## src/rtl/rsa.sv

```systemverilog
// RSA key generation (n, e, d) followed by an encrypt/decrypt round trip of m.
// Define RSA_CONST_TIME_EN for exponent-independent exponentiation timing.
module rsa #(
  parameter int WIDTH = 8
) (
  input  logic             clk,
  input  logic             rst_n,
  input  logic [WIDTH-1:0] p,
  input  logic [WIDTH-1:0] q,
  input  logic [WIDTH-1:0] m,
  input  logic             KeyGenStart,
  output logic [WIDTH-1:0] m_decrypted,
  output logic             finish
);
  localparam int W2 = 2 * WIDTH;
  localparam int TW = W2 + 2;
  localparam int CW = $clog2(W2 + 1);
  localparam int IW = $clog2(W2);

  localparam logic [2:0] S_IDLE = 3'd0;
  localparam logic [2:0] S_MODN = 3'd1;
  localparam logic [2:0] S_PHI  = 3'd2;
  localparam logic [2:0] S_ESEL = 3'd3;
  localparam logic [2:0] S_INV  = 3'd4;
  localparam logic [2:0] S_ENC  = 3'd5;
  localparam logic [2:0] S_DEC  = 3'd6;
  localparam logic [2:0] S_DONE = 3'd7;

  localparam logic [CW-1:0] CNT_MUL = CW'(WIDTH - 1);
  localparam logic [CW-1:0] CNT_DIV = CW'(W2 - 1);
  localparam logic [CW-1:0] CNT_MM  = CW'(W2);

  // KeyGenStart is a level request: sampled only in IDLE, and while it stays
  // high in DONE the result is held; dropping it returns the block to IDLE.
  logic [2:0]           state;
  logic [WIDTH-1:0]     p_r, q_r, m_r;
  logic [W2-1:0]        n_r, phi_r, e_r, d_r, c_r;
  logic [W2-1:0]        r1, div_q, div_rem;
  logic signed [TW-1:0] t0, t1;
  logic [W2-1:0]        mx, my, mr, acc;
  logic [IW-1:0]        idx;
  logic                 op;
  logic                 busy;
  logic [CW-1:0]        cnt;

  // Shift-add multiplier step (MODN / PHI)
  logic [W2-1:0] mul_nx;
  assign mul_nx = my[0] ? mr + mx : mr;

  // Restoring divider step: numerator shifts out of div_q, divisor is r1
  logic [W2:0]   div_shift;
  logic          div_ge;
  logic [W2-1:0] rem_nx, quot_nx;
  assign div_shift = {div_rem, div_q[W2-1]};
  assign div_ge    = div_shift >= {1'b0, r1};
  assign rem_nx    = div_ge ? W2'(div_shift - {1'b0, r1}) : div_shift[W2-1:0];
  assign quot_nx   = {div_q[W2-2:0], div_ge};

  // Extended Euclid coefficient update; magnitudes stay below phi so TW bits suffice
  logic signed [TW-1:0] t_nx;
  logic [W2-1:0]        d_fix;
  assign t_nx  = t0 - $signed({2'b00, quot_nx}) * t1;
  assign d_fix = W2'(t1 + $signed({2'b00, phi_r}));

  // Interleaved modular multiply step: r = 2r mod n, then + x mod n if y bit set
  logic [W2:0]   dbl, sum;
  logic [W2-1:0] dbl_red, mm_nx;
  assign dbl     = {mr, 1'b0};
  assign dbl_red = (dbl >= {1'b0, n_r}) ? W2'(dbl - {1'b0, n_r}) : dbl[W2-1:0];
  assign sum     = {1'b0, dbl_red} + (my[W2-1] ? {1'b0, mx} : {(W2+1){1'b0}});
  assign mm_nx   = (sum >= {1'b0, n_r}) ? W2'(sum - {1'b0, n_r}) : sum[W2-1:0];

  logic [W2-1:0] exp_val, base_val;
  logic          exp_bit;
  assign exp_val  = (state == S_DEC) ? d_r : e_r;
  assign base_val = (state == S_DEC) ? c_r : {{WIDTH{1'b0}}, m_r};
  assign exp_bit  = exp_val[idx];

`ifndef RSA_CONST_TIME_EN
  function automatic logic [IW-1:0] msb_idx(input logic [W2-1:0] v);
    logic [IW-1:0] r;
    r = '0;
    for (int i = 0; i < W2; i++) begin
      if (v[i]) r = i[IW-1:0];
    end
    return r;
  endfunction
`endif

  // Decide what follows a finished modular multiply
  logic [W2-1:0] exp_acc_nx;
  logic          exp_op_nx, exp_last;
  always_comb begin
    exp_acc_nx = mm_nx;
    exp_op_nx  = 1'b0;
    exp_last   = 1'b0;
`ifdef RSA_CONST_TIME_EN
    if (!op) begin
      exp_op_nx = 1'b1;
    end else begin
      if (!exp_bit) exp_acc_nx = acc;
      exp_last = (idx == '0);
    end
`else
    if (!op && exp_bit) exp_op_nx = 1'b1;
    else                exp_last  = (idx == '0);
`endif
  end

  logic invalid;
  assign invalid = (p_r < WIDTH'(2)) || (q_r < WIDTH'(2)) || (p_r == q_r) ||
                   ({{WIDTH{1'b0}}, m_r} >= n_r);

  always_ff @(posedge clk or negedge rst_n) begin
    if (!rst_n) begin
      state <= S_IDLE;
      p_r <= '0; q_r <= '0; m_r <= '0;
      n_r <= '0; phi_r <= '0; e_r <= '0; d_r <= '0; c_r <= '0;
      r1 <= '0; div_q <= '0; div_rem <= '0;
      t0 <= '0; t1 <= '0;
      mx <= '0; my <= '0; mr <= '0; acc <= '0;
      idx <= '0; op <= 1'b0; busy <= 1'b0; cnt <= '0;
      m_decrypted <= '0;
      finish <= 1'b0;
    end else begin
      case (state)
        S_IDLE: begin
          if (KeyGenStart) begin
            p_r   <= p;
            q_r   <= q;
            m_r   <= m;
            mx    <= {{WIDTH{1'b0}}, p};
            my    <= {{WIDTH{1'b0}}, q};
            mr    <= '0;
            cnt   <= '0;
            busy  <= 1'b0;
            state <= S_MODN;
          end
        end
        S_MODN, S_PHI: begin
          mr  <= mul_nx;
          mx  <= mx << 1;
          my  <= my >> 1;
          cnt <= cnt + 1'b1;
          if (cnt == CNT_MUL) begin
            cnt <= '0;
            mr  <= '0;
            if (state == S_MODN) begin
              n_r   <= mul_nx;
              mx    <= {{WIDTH{1'b0}}, p_r - WIDTH'(1)};
              my    <= {{WIDTH{1'b0}}, q_r - WIDTH'(1)};
              state <= S_PHI;
            end else if (invalid) begin
              m_decrypted <= '0;
              finish      <= 1'b1;
              state       <= S_DONE;
            end else begin
              phi_r <= mul_nx;
              e_r   <= W2'(3);
              busy  <= 1'b0;
              state <= S_ESEL;
            end
          end
        end
        S_ESEL: begin
          if (!busy) begin
            if (e_r >= phi_r) begin
              m_decrypted <= '0;
              finish      <= 1'b1;
              state       <= S_DONE;
            end else begin
              r1      <= e_r;
              div_q   <= phi_r;
              div_rem <= '0;
              cnt     <= '0;
              busy    <= 1'b1;
            end
          end else begin
            div_q   <= quot_nx;
            div_rem <= rem_nx;
            cnt     <= cnt + 1'b1;
            if (cnt == CNT_DIV) begin
              cnt     <= '0;
              div_rem <= '0;
              if (rem_nx == '0) begin
                // gcd is the last non-zero remainder
                if (r1 == W2'(1)) begin
                  r1    <= e_r;
                  div_q <= phi_r;
                  t0    <= '0;
                  t1    <= TW'(1);
                  state <= S_INV;
                end else begin
                  e_r  <= e_r + W2'(2);
                  busy <= 1'b0;
                end
              end else begin
                div_q <= r1;
                r1    <= rem_nx;
              end
            end
          end
        end
        S_INV: begin
          div_q   <= quot_nx;
          div_rem <= rem_nx;
          cnt     <= cnt + 1'b1;
          if (cnt == CNT_DIV) begin
            cnt     <= '0;
            div_rem <= '0;
            if (rem_nx == '0) begin
              d_r   <= t1[TW-1] ? d_fix : t1[W2-1:0];
              busy  <= 1'b0;
              state <= S_ENC;
            end else begin
              div_q <= r1;
              r1    <= rem_nx;
              t0    <= t1;
              t1    <= t_nx;
            end
          end
        end
        S_ENC, S_DEC: begin
          if (!busy) begin
            acc  <= W2'(1);
            cnt  <= '0;
            busy <= 1'b1;
`ifdef RSA_CONST_TIME_EN
            idx  <= IW'(W2 - 1);
            op   <= 1'b0;
`else
            // first significant bit: 1*base, the square of 1 is skipped
            idx  <= msb_idx(exp_val);
            op   <= 1'b1;
`endif
          end else if (cnt == '0) begin
            mx  <= op ? base_val : acc;
            my  <= acc;
            mr  <= '0;
            cnt <= CW'(1);
          end else begin
            mr  <= mm_nx;
            my  <= my << 1;
            cnt <= cnt + 1'b1;
            if (cnt == CNT_MM) begin
              cnt <= '0;
              acc <= exp_acc_nx;
              op  <= exp_op_nx;
              if (exp_last) begin
                busy <= 1'b0;
                if (state == S_ENC) begin
                  c_r   <= exp_acc_nx;
                  state <= S_DEC;
                end else begin
                  m_decrypted <= exp_acc_nx[WIDTH-1:0];
                  finish      <= 1'b1;
                  state       <= S_DONE;
                end
              end else if (!exp_op_nx) begin
                idx <= idx - 1'b1;
              end
            end
          end
        end
        S_DONE: begin
          if (!KeyGenStart) begin
            finish <= 1'b0;
            state  <= S_IDLE;
          end
        end
        default: state <= S_IDLE;
      endcase
    end
  end
endmodule

```

## config.mk

```make
export PLATFORM = asap7
export DESIGN_NAME = rsa
export DESIGN_NICKNAME = d
export VERILOG_FILES = /design/src/rtl/rsa.sv
export SDC_FILE = /design/constraint.sdc
export NUM_CORES = 1
export LEC_CHECK = 0
export ABC_AREA = 1
export ABC_CLOCK_PERIOD_IN_PS = 870
export BUFFER_PORTS_ARGS = -buffer_cell BUFx2_ASAP7_75t_R
export CAP_MARGIN = 20
export CORE_ASPECT_RATIO = 2
export CORE_UTILIZATION = 55
export CORNER = BC
export CTS_BUF_LIST = BUFx4_ASAP7_75t_R
export DETAILED_ROUTE_END_ITERATION = 6
export PLACE_DENSITY = 0.83
export SLEW_MARGIN = 20
export SYNTH_ARGS = -nofsm -noshare
export SYNTH_HDL_FRONTEND = slang
export SYNTH_SLANG_ARGS = --single-unit
```

## constraint.sdc

```tcl
# times in ps, capacitances in fF
create_clock -name clk -period 870 [get_ports clk]
set_input_delay 261 -clock clk [delete_from_list [all_inputs] [get_ports clk]]
set_output_delay 261 -clock clk [all_outputs]
set_load 5 [all_outputs]
```

==> impl_metrics.ini, run 1 <==
[run_status]
status = complete, no violations

[synth]
synth_largest_area_cell = DFFASRHQNx1
yosysWarnings = 1
syn_inst = 3555
seq_area_frac_synth = 0.243
synth.most_common_cell = INVx1
ys_seq_elements = 275
async_reset_ff_frac = 1.00
ys_types = 44
ys_top_cells_by_area = DFFASRHQNx1 (24%), NOR2x1 (9.1%), NAND2x1 (7.7%), FAx1 (6.7%), XOR2x2 (6.7%)
synth-main-ff-cell = DFFASRHQNx1
netlist_top_cells_count = INVx1 (561), NOR2x1 (446), NAND2x1 (377)
synth_area_per_cell_um2 = 0.121
synth_top_area_frac = 0.243
synth_area_um2 = 429

[clock_tree]
root_buffer = BUFx4
cts_inserted_buffers = 44
htreeDepth = 2
clk_pin_slew_ps = 15
clockBufferDepth = 3
clk_latency_ps = 78
numClockSinks = 275
cts_resized = 0
hold_buffers = 0
cts_tree = done
cts_setup_buffers = 0

[placement]
hpwlAfterDp_um = 9220
portBuffers = 35
dp.cells = 3990
dp_slack_ps = 136
routabilityCongestion = 0.664

[hold_path]
worstHoldStart = my[12]
hold_class = flip-flop to flip-flop

[timing]
slew_viol_final = 0
finalCriticalPeriod_ps = 761
setup_tns_ps = 0
fin_crit_sh = 0.875
worstMarginPinSlew_ps = 271
maxSlewHeadroom = 0.154
setup_viol = 0
layout_setup_ws_ps = 109
clock_skew_ps = 6.53
hold_viol_final = 0
rsz0062_at_grt = no
fmax_mhz = 1310

[finish]
area_delta_synth_final_pct = 4.18
drive_gt1_frac = 0.173
layout.cells.non_filler = 4067
nFillCells = 4092
diodes = 0
seq_area_um2 = 104
final_nets = 3914
reg.largest.list = t0 x18, t1 x18
multi_input_area_um2 = 285

[critical_path]
cp_slowest_cell = DFFASRHQNx1
crit_buf_inv = 6
cp.arrival_ps = 822
start_kind = flip-flop
crit_type = flip-flop to flip-flop
crit_top_cell = OAI21x1
crit_fanout = 25
cp.required_ps = 931
timing.critical_path.to_type = flip-flop
slowest_delay_ps = 77
regToRegStartpoint = n_r[8]
crit_start = n_r[8]
cp_top_family = simple AND/OR/NAND/NOR gates

[die]
design.core.area_um2 = 772
initial_core_util = 0.556
fp.dieH_um = 41.5
die_w_um = 21.7
num_rows = 145
die-area_um2 = 902
ioPinCount = 36

[global_route]
grt_start_max_net_pins = 93
grt_pass1_wl_um = 16600
grt-ovfl-total = 0
grt_pass1_vias = 30100
grtUsageTotal = 0.149

[run]
maxCapViolations = 0

[route]
ant_nets = 0
drc = 0
routed_wl_um = 11300
vias = 31800
avgViaCountPerCell = 7.83
dr.pass1.iters = 4
detail_route.iter0.violations = 710
wl_per_cell_um = 2.78
-- per-layer routing --
layer  vias to the layer above  global-route usage  routed length, µm
M2                       17800               0.231               2550
M1                       11300                   -                  -
M7                           -             0.00677                 70
M3                        2302               0.380               6780
M5                          21              0.0820                975
M6                          17           0.0000690                  5
M4                         423              0.0143                913
-- placed cells by master, fill, tap and decap left out, types with 41 or more instances in the layout --
cell type,Yosys,layout
TIEHIx1,1,275
OA21x2,81,81
AND3x1,93,93
NAND2x1,377,377
NOR2x1,446,446
BUFx4,0,57
XNOR2x2,61,61
INVx1,561,561
FAx1,141,141
XOR2x2,178,178
AO21x1,306,306
OAI21x1,199,199
AND2x2,104,104
DFFASRHQNx1,275,275
AOI21x1,186,186
AOI22x1,43,43
AO32x1,41,41
-- final timing paths --
check | endpoint | slack, ps | depth (start not counted)
max reg2reg | acc[1] | 109 | 30
min | my[12] | 42 | 1
max in group asynchronous | div_q[15] | 500 | 2
min in group asynchronous | n_r[10] | 197 | 1
min reg2reg | my[12] | 42 | 1
max | acc[1] | 109 | 30
-- cell type report --
class                           instances  share of cell area
Clock inverter                         20             0.00271
Inverter                              572              0.0564
Clock buffer                           57              0.0130
Multi-Input combinational cell       2528               0.639
Tap cell                              290              0.0189
Tie cell                              275              0.0269
Sequential cell                       275               0.233
Timing Repair Buffer                   50             0.00953
-- metrics by stage --
stage / hold WS, ps / util / area [µm²]
finish: 41.8 / 0.579 / 447
global route: 42.3 / 0.579 / 447
CTS: 41.2 / 0.579 / 447
detailed placement: 40.2 / 0.570 / 440
global placement: 40.3 / 0.569 / 439
floorplan: 37.1 / - / 441
-- cells by family (layout without fill, tap and decap cells) --
kind of cell | count (synthesis) | after routing | synth area share
other | 1 | 275 | 0.000102
adder cells (fa/ha/maj) | 159 | 159 | 0.0726
buffers and inverters | 751 | 699 | 0.0910
AO/OA/AOI/OAI | 984 | 984 | 0.256
XOR/XNOR | 242 | 242 | 0.0906
AND/OR/NAND/NOR | 1143 | 1143 | 0.246
flip-flops | 275 | 275 | 0.243
Power of run 1 is left out: the tool's default activity adds up to more than one toggle a clock period on the data nets, which glitch-free logic cannot reach.
==> run 2: changes to the inputs <==
- CTS_BUF_LIST: BUFx4_ASAP7_75t_R -> BUFx8_ASAP7_75t_R
==> run 2 against run 1 <==
Via count is 0.42% lower. First-iteration DRC count is 3.0% higher. Wire length is 0.47% lower. Critical path depth stayed put. Highest routed layer unchanged. Clock skew is 0.16 ps lower. Register-to-register slack better by 3 ps. Cell count is 0.57% lower. Global-route usage is 0.066 points lower. Largest cell class unchanged. Die area stayed put. Non-clock buffer count stayed put. Sequential share of layout area hardly changed.
==> impl_metrics.ini, run 2 (same netlist as run 1, synthesis figures left out) <==
[run_status]
status = complete, no violations

[clock_tree]
htreeDepth = 1
cts_inserted_buffers = 30
cts_resized = 0
clockBufferDepth = 3
clk_pin_slew_ps = 15
numClockSinks = 275
cts_setup_buffers = 0
cts_tree = done
root_buffer = BUFx8
clk_latency_ps = 70
hold_buffers = 0

[hold_path]
whs_path_depth = 1
hold_class = flip-flop to flip-flop
worstHoldStart = my[12]
holdPathEnd = my[12]

[route]
routed_wl_um = 11200
dr.pass1.iters = 4
ant_nets = 0
wl_per_cell_um = 2.78
avgViaCountPerCell = 7.84
vias = 31700
drc = 0
detail_route.iter0.violations = 731

[critical_path]
cp.required_ps = 922
cp_top_family = simple AND/OR/NAND/NOR gates
crit_top_cell = OAI21x1
regToRegStartpoint = n_r[8]
crit_buf_inv = 6
timing.critical_path.to_type = flip-flop
crit_type = flip-flop to flip-flop
crit_fanout = 25
reg2reg_slack_ps = 112
slowest_delay_ps = 76
rr_worst_depth = 30
cp_slowest_cell = DFFASRHQNx1
cp.arrival_ps = 810
r2r-end = acc[1]
start_kind = flip-flop

[finish]
nFillCells = 4062
multi_input_area_um2 = 285
layout_common_cells = INVx1 (570), NOR2x1 (446), NAND2x1 (377)
final_common_cell = INVx1
area_delta_synth_final_pct = 4.27
seq_area_um2 = 104
reg.largest.list = t0 x18, t1 x18
diodes = 0
drive_gt1_frac = 0.165
final_nets = 3900

[global_route]
grtUsageTotal = 0.148
grt-ovfl-total = 0
grt_start_max_net_pins = 93
grt_pass1_wl_um = 16600
grt_pass1_vias = 29900

[timing]
worstMarginPinSlew_ps = 256
setup_viol = 0
slew_viol_final = 0
rsz0062_at_grt = no
fin_crit_sh = 0.871
fmax_mhz = 1320
hold_viol_final = 0
maxSlewHeadroom = 0.199
clock_skew_ps = 6.37
finalCriticalPeriod_ps = 758
setup_tns_ps = 0

[die]
fp.dieH_um = 41.5
initial_core_util = 0.556
num_rows = 145
ioPinCount = 36
die-area_um2 = 902
die_w_um = 21.7
design.core.area_um2 = 772

[placement]
portBuffers = 35
routabilityCongestion = 0.664
hpwlAfterDp_um = 9220

[run]
maxCapViolations = 0
-- run 2: cell count changes in the layout (fill, tap and decap cells not counted), sizes merged --
cell     previous run  this run
BUF               107        85
CKINVDC             0         1
INV               592       590
-- run 2: layout make-up --
| cell class | instances | share of cell area |
|---|---|---|
| timing repair buffer | 50 | 0.00952 |
| inverter | 572 | 0.0564 |
| sequential | 275 | 0.233 |
| tie | 275 | 0.0269 |
| multi-input combinational | 2528 | 0.638 |
| clock inverter | 19 | 0.00294 |
| tap | 290 | 0.0189 |
| clock buffer | 35 | 0.0137 |
-- run 2: stage by stage --
stage                     worst slack, ps  hold WS [ps]  area, µm²   util  instances
after global routing                 94.3          42.2        447  0.579       4044
final                                 112          41.7        447  0.579       4044
after CTS                             132          41.2        447  0.579       4044
after floorplan                       219          37.1        441      -       3829
after detailed placement              136          40.2        440  0.570       3990
after global placement                144          40.3        439  0.569       3987
-- run 2: per-layer routing --
| metal | vias up | global-route usage | wire length (µm) |
|---|---|---|---|
| M5 | 16 | 0.0809 | 951 |
| M3 | 2307 | 0.380 | 6780 |
| M2 | 17700 | 0.232 | 2540 |
| M7 | - | 0.00547 | 51 |
| M1 | 11200 | - | - |
| M4 | 399 | 0.0122 | 909 |
| M6 | 12 | 0.0000690 | 2 |
-- run 2: worst max-delay path by stage --
stage / startpoint / to / slack, ps / cells past startpoint
floorplan: r1[0] / t1[17] / 219 / 29
global placement: n_r[8] / c_r[1] / 144 / 30
detailed placement: n_r[8] / acc[1] / 136 / 30
CTS: n_r[8] / acc[1] / 132 / 30
global route: n_r[8] / acc[1] / 94 / 30
finish: n_r[8] / acc[1] / 112 / 30
Power of run 2 is left out for the same reason.
==> run 3: changes to the inputs <==
- RECOVER_POWER: not set -> 25
==> run 3 against run 2 <==
The run now ends with max-slew violations unresolved. Final area barely moved. Sequential share of layout area barely moved. Largest cell class unchanged. Non-clock buffer count did not move. Critical path type unchanged.
==> impl_metrics.ini, run 3 (same netlist as run 1, synthesis figures left out) <==
[timing]
rsz0062_at_grt = no
worstMarginPinSlew_ps = 381
fmax_mhz = 1320
setup_viol = 0
fin_crit_sh = 0.872
hold_viol_final = 0
finalCriticalPeriod_ps = 758
slew_viol_final = 108
clock_skew_ps = 6.37
setup_tns_ps = 0
maxSlewHeadroom = -0.190

[critical_path]
cp_top_family = simple AND/OR/NAND/NOR gates
timing.critical_path.to_type = flip-flop
regToRegStartpoint = n_r[8]
reg2reg_slack_ps = 112
crit_start = n_r[8]
crit_top_cell = OAI21x1
cp_slowest_cell = DFFASRHQNx1
cp.required_ps = 922
crit_fanout = 25
r2r-end = acc[1]
start_kind = flip-flop
slowest_delay_ps = 77
rr_worst_depth = 30
crit_buf_inv = 6
crit_type = flip-flop to flip-flop
cp.arrival_ps = 810

[global_route]
grt-ovfl-total = 0
grtUsageTotal = 0.148
grt_pass1_vias = 29900
grt_start_max_net_pins = 93
grt_pass1_wl_um = 16600

[route]
drc = 0
wl_per_cell_um = 2.78
routed_wl_um = 11200
ant_nets = 0
dr.pass1.iters = 4
vias = 31700
avgViaCountPerCell = 7.84
detail_route.iter0.violations = 730

[placement]
routabilityCongestion = 0.664
hpwlAfterDp_um = 9220
portBuffers = 35

[run_status]
violations = max-slew violations
status = finished with violations

[clock_tree]
cts_resized = 0
numClockSinks = 275
cts_setup_buffers = 0
cts_tree = done
clk_latency_ps = 70
clk_pin_slew_ps = 15
cts_inserted_buffers = 30
clockBufferDepth = 3
hold_buffers = 0
htreeDepth = 1
root_buffer = BUFx8

[die]
initial_core_util = 0.556
ioPinCount = 36
design.core.area_um2 = 772
num_rows = 145
die_w_um = 21.7
die-area_um2 = 902
fp.dieH_um = 41.5

[finish]
reg.largest.list = t0 x18, t1 x18
drive_gt1_frac = 0.165
final_nets = 3900
diodes = 0
layout_common_cells = INVx1 (570), NOR2x1 (446), NAND2x1 (377)
area_delta_synth_final_pct = 4.23
final_common_cell = INVx1

[hold_path]
hold_class = flip-flop to flip-flop
holdPathEnd = my[12]
whs_path_depth = 1
worstHoldStart = my[12]

[run]
maxCapViolations = 0
run 3: changes by cell type in the layout (fill, tap and decap cells not counted):
| cell | delta |
|---|---|
| BUFx2 | +3 |
| BUFx6f | -2 |
| BUFx5 | -1 |
run 3: layer usage:
layer  global-route usage  routed length (µm)  vias up
M4                 0.0122                 914      396
M6              0.0000690                   2       12
M7                0.00547                  51        -
M1                      -                   -    11200
M5                 0.0809                 951       16
M3                  0.380                6770     2324
M2                  0.232                2540    17700
run 3: how the worst max path moves through the flow:
stage                        end  slack (ps)  cells past startpoint
after floorplan           t1[17]         219                     29
after global placement    c_r[1]         144                     30
after detailed placement  acc[1]         136                     30
after CTS                 acc[1]         132                     30
after global routing      acc[1]          94                     30
final                     acc[1]         112                     30
run 3: per-stage QoR:
stage / hold slack, ps / instance area, µm² / util / std cells / worst slack, ps
after floorplan: 37.1 / 441 / - / 3829 / 219
after global placement: 40.3 / 439 / 0.569 / 3987 / 144
after detailed placement: 40.2 / 440 / 0.570 / 3990 / 136
after CTS: 41.2 / 447 / 0.579 / 4044 / 132
after global routing: 42.2 / 447 / 0.579 / 4044 / 94.3
final: 41.7 / 447 / 0.579 / 4044 / 112
run 3: cell type report:
| cell class | instances | area [µm²] |
|---|---|---|
| Fill cell | 4063 | 325 |
| Multi-Input combinational cell | 2528 | 285 |
| Sequential cell | 275 | 104 |
| Inverter | 572 | 25.2 |
| Tie cell | 275 | 12.0 |
| Tap cell | 290 | 8.46 |
| Clock buffer | 35 | 6.12 |
| Timing Repair Buffer | 50 | 4.07 |
| Clock inverter | 19 | 1.31 |
Power of run 3 is left out for the same reason.
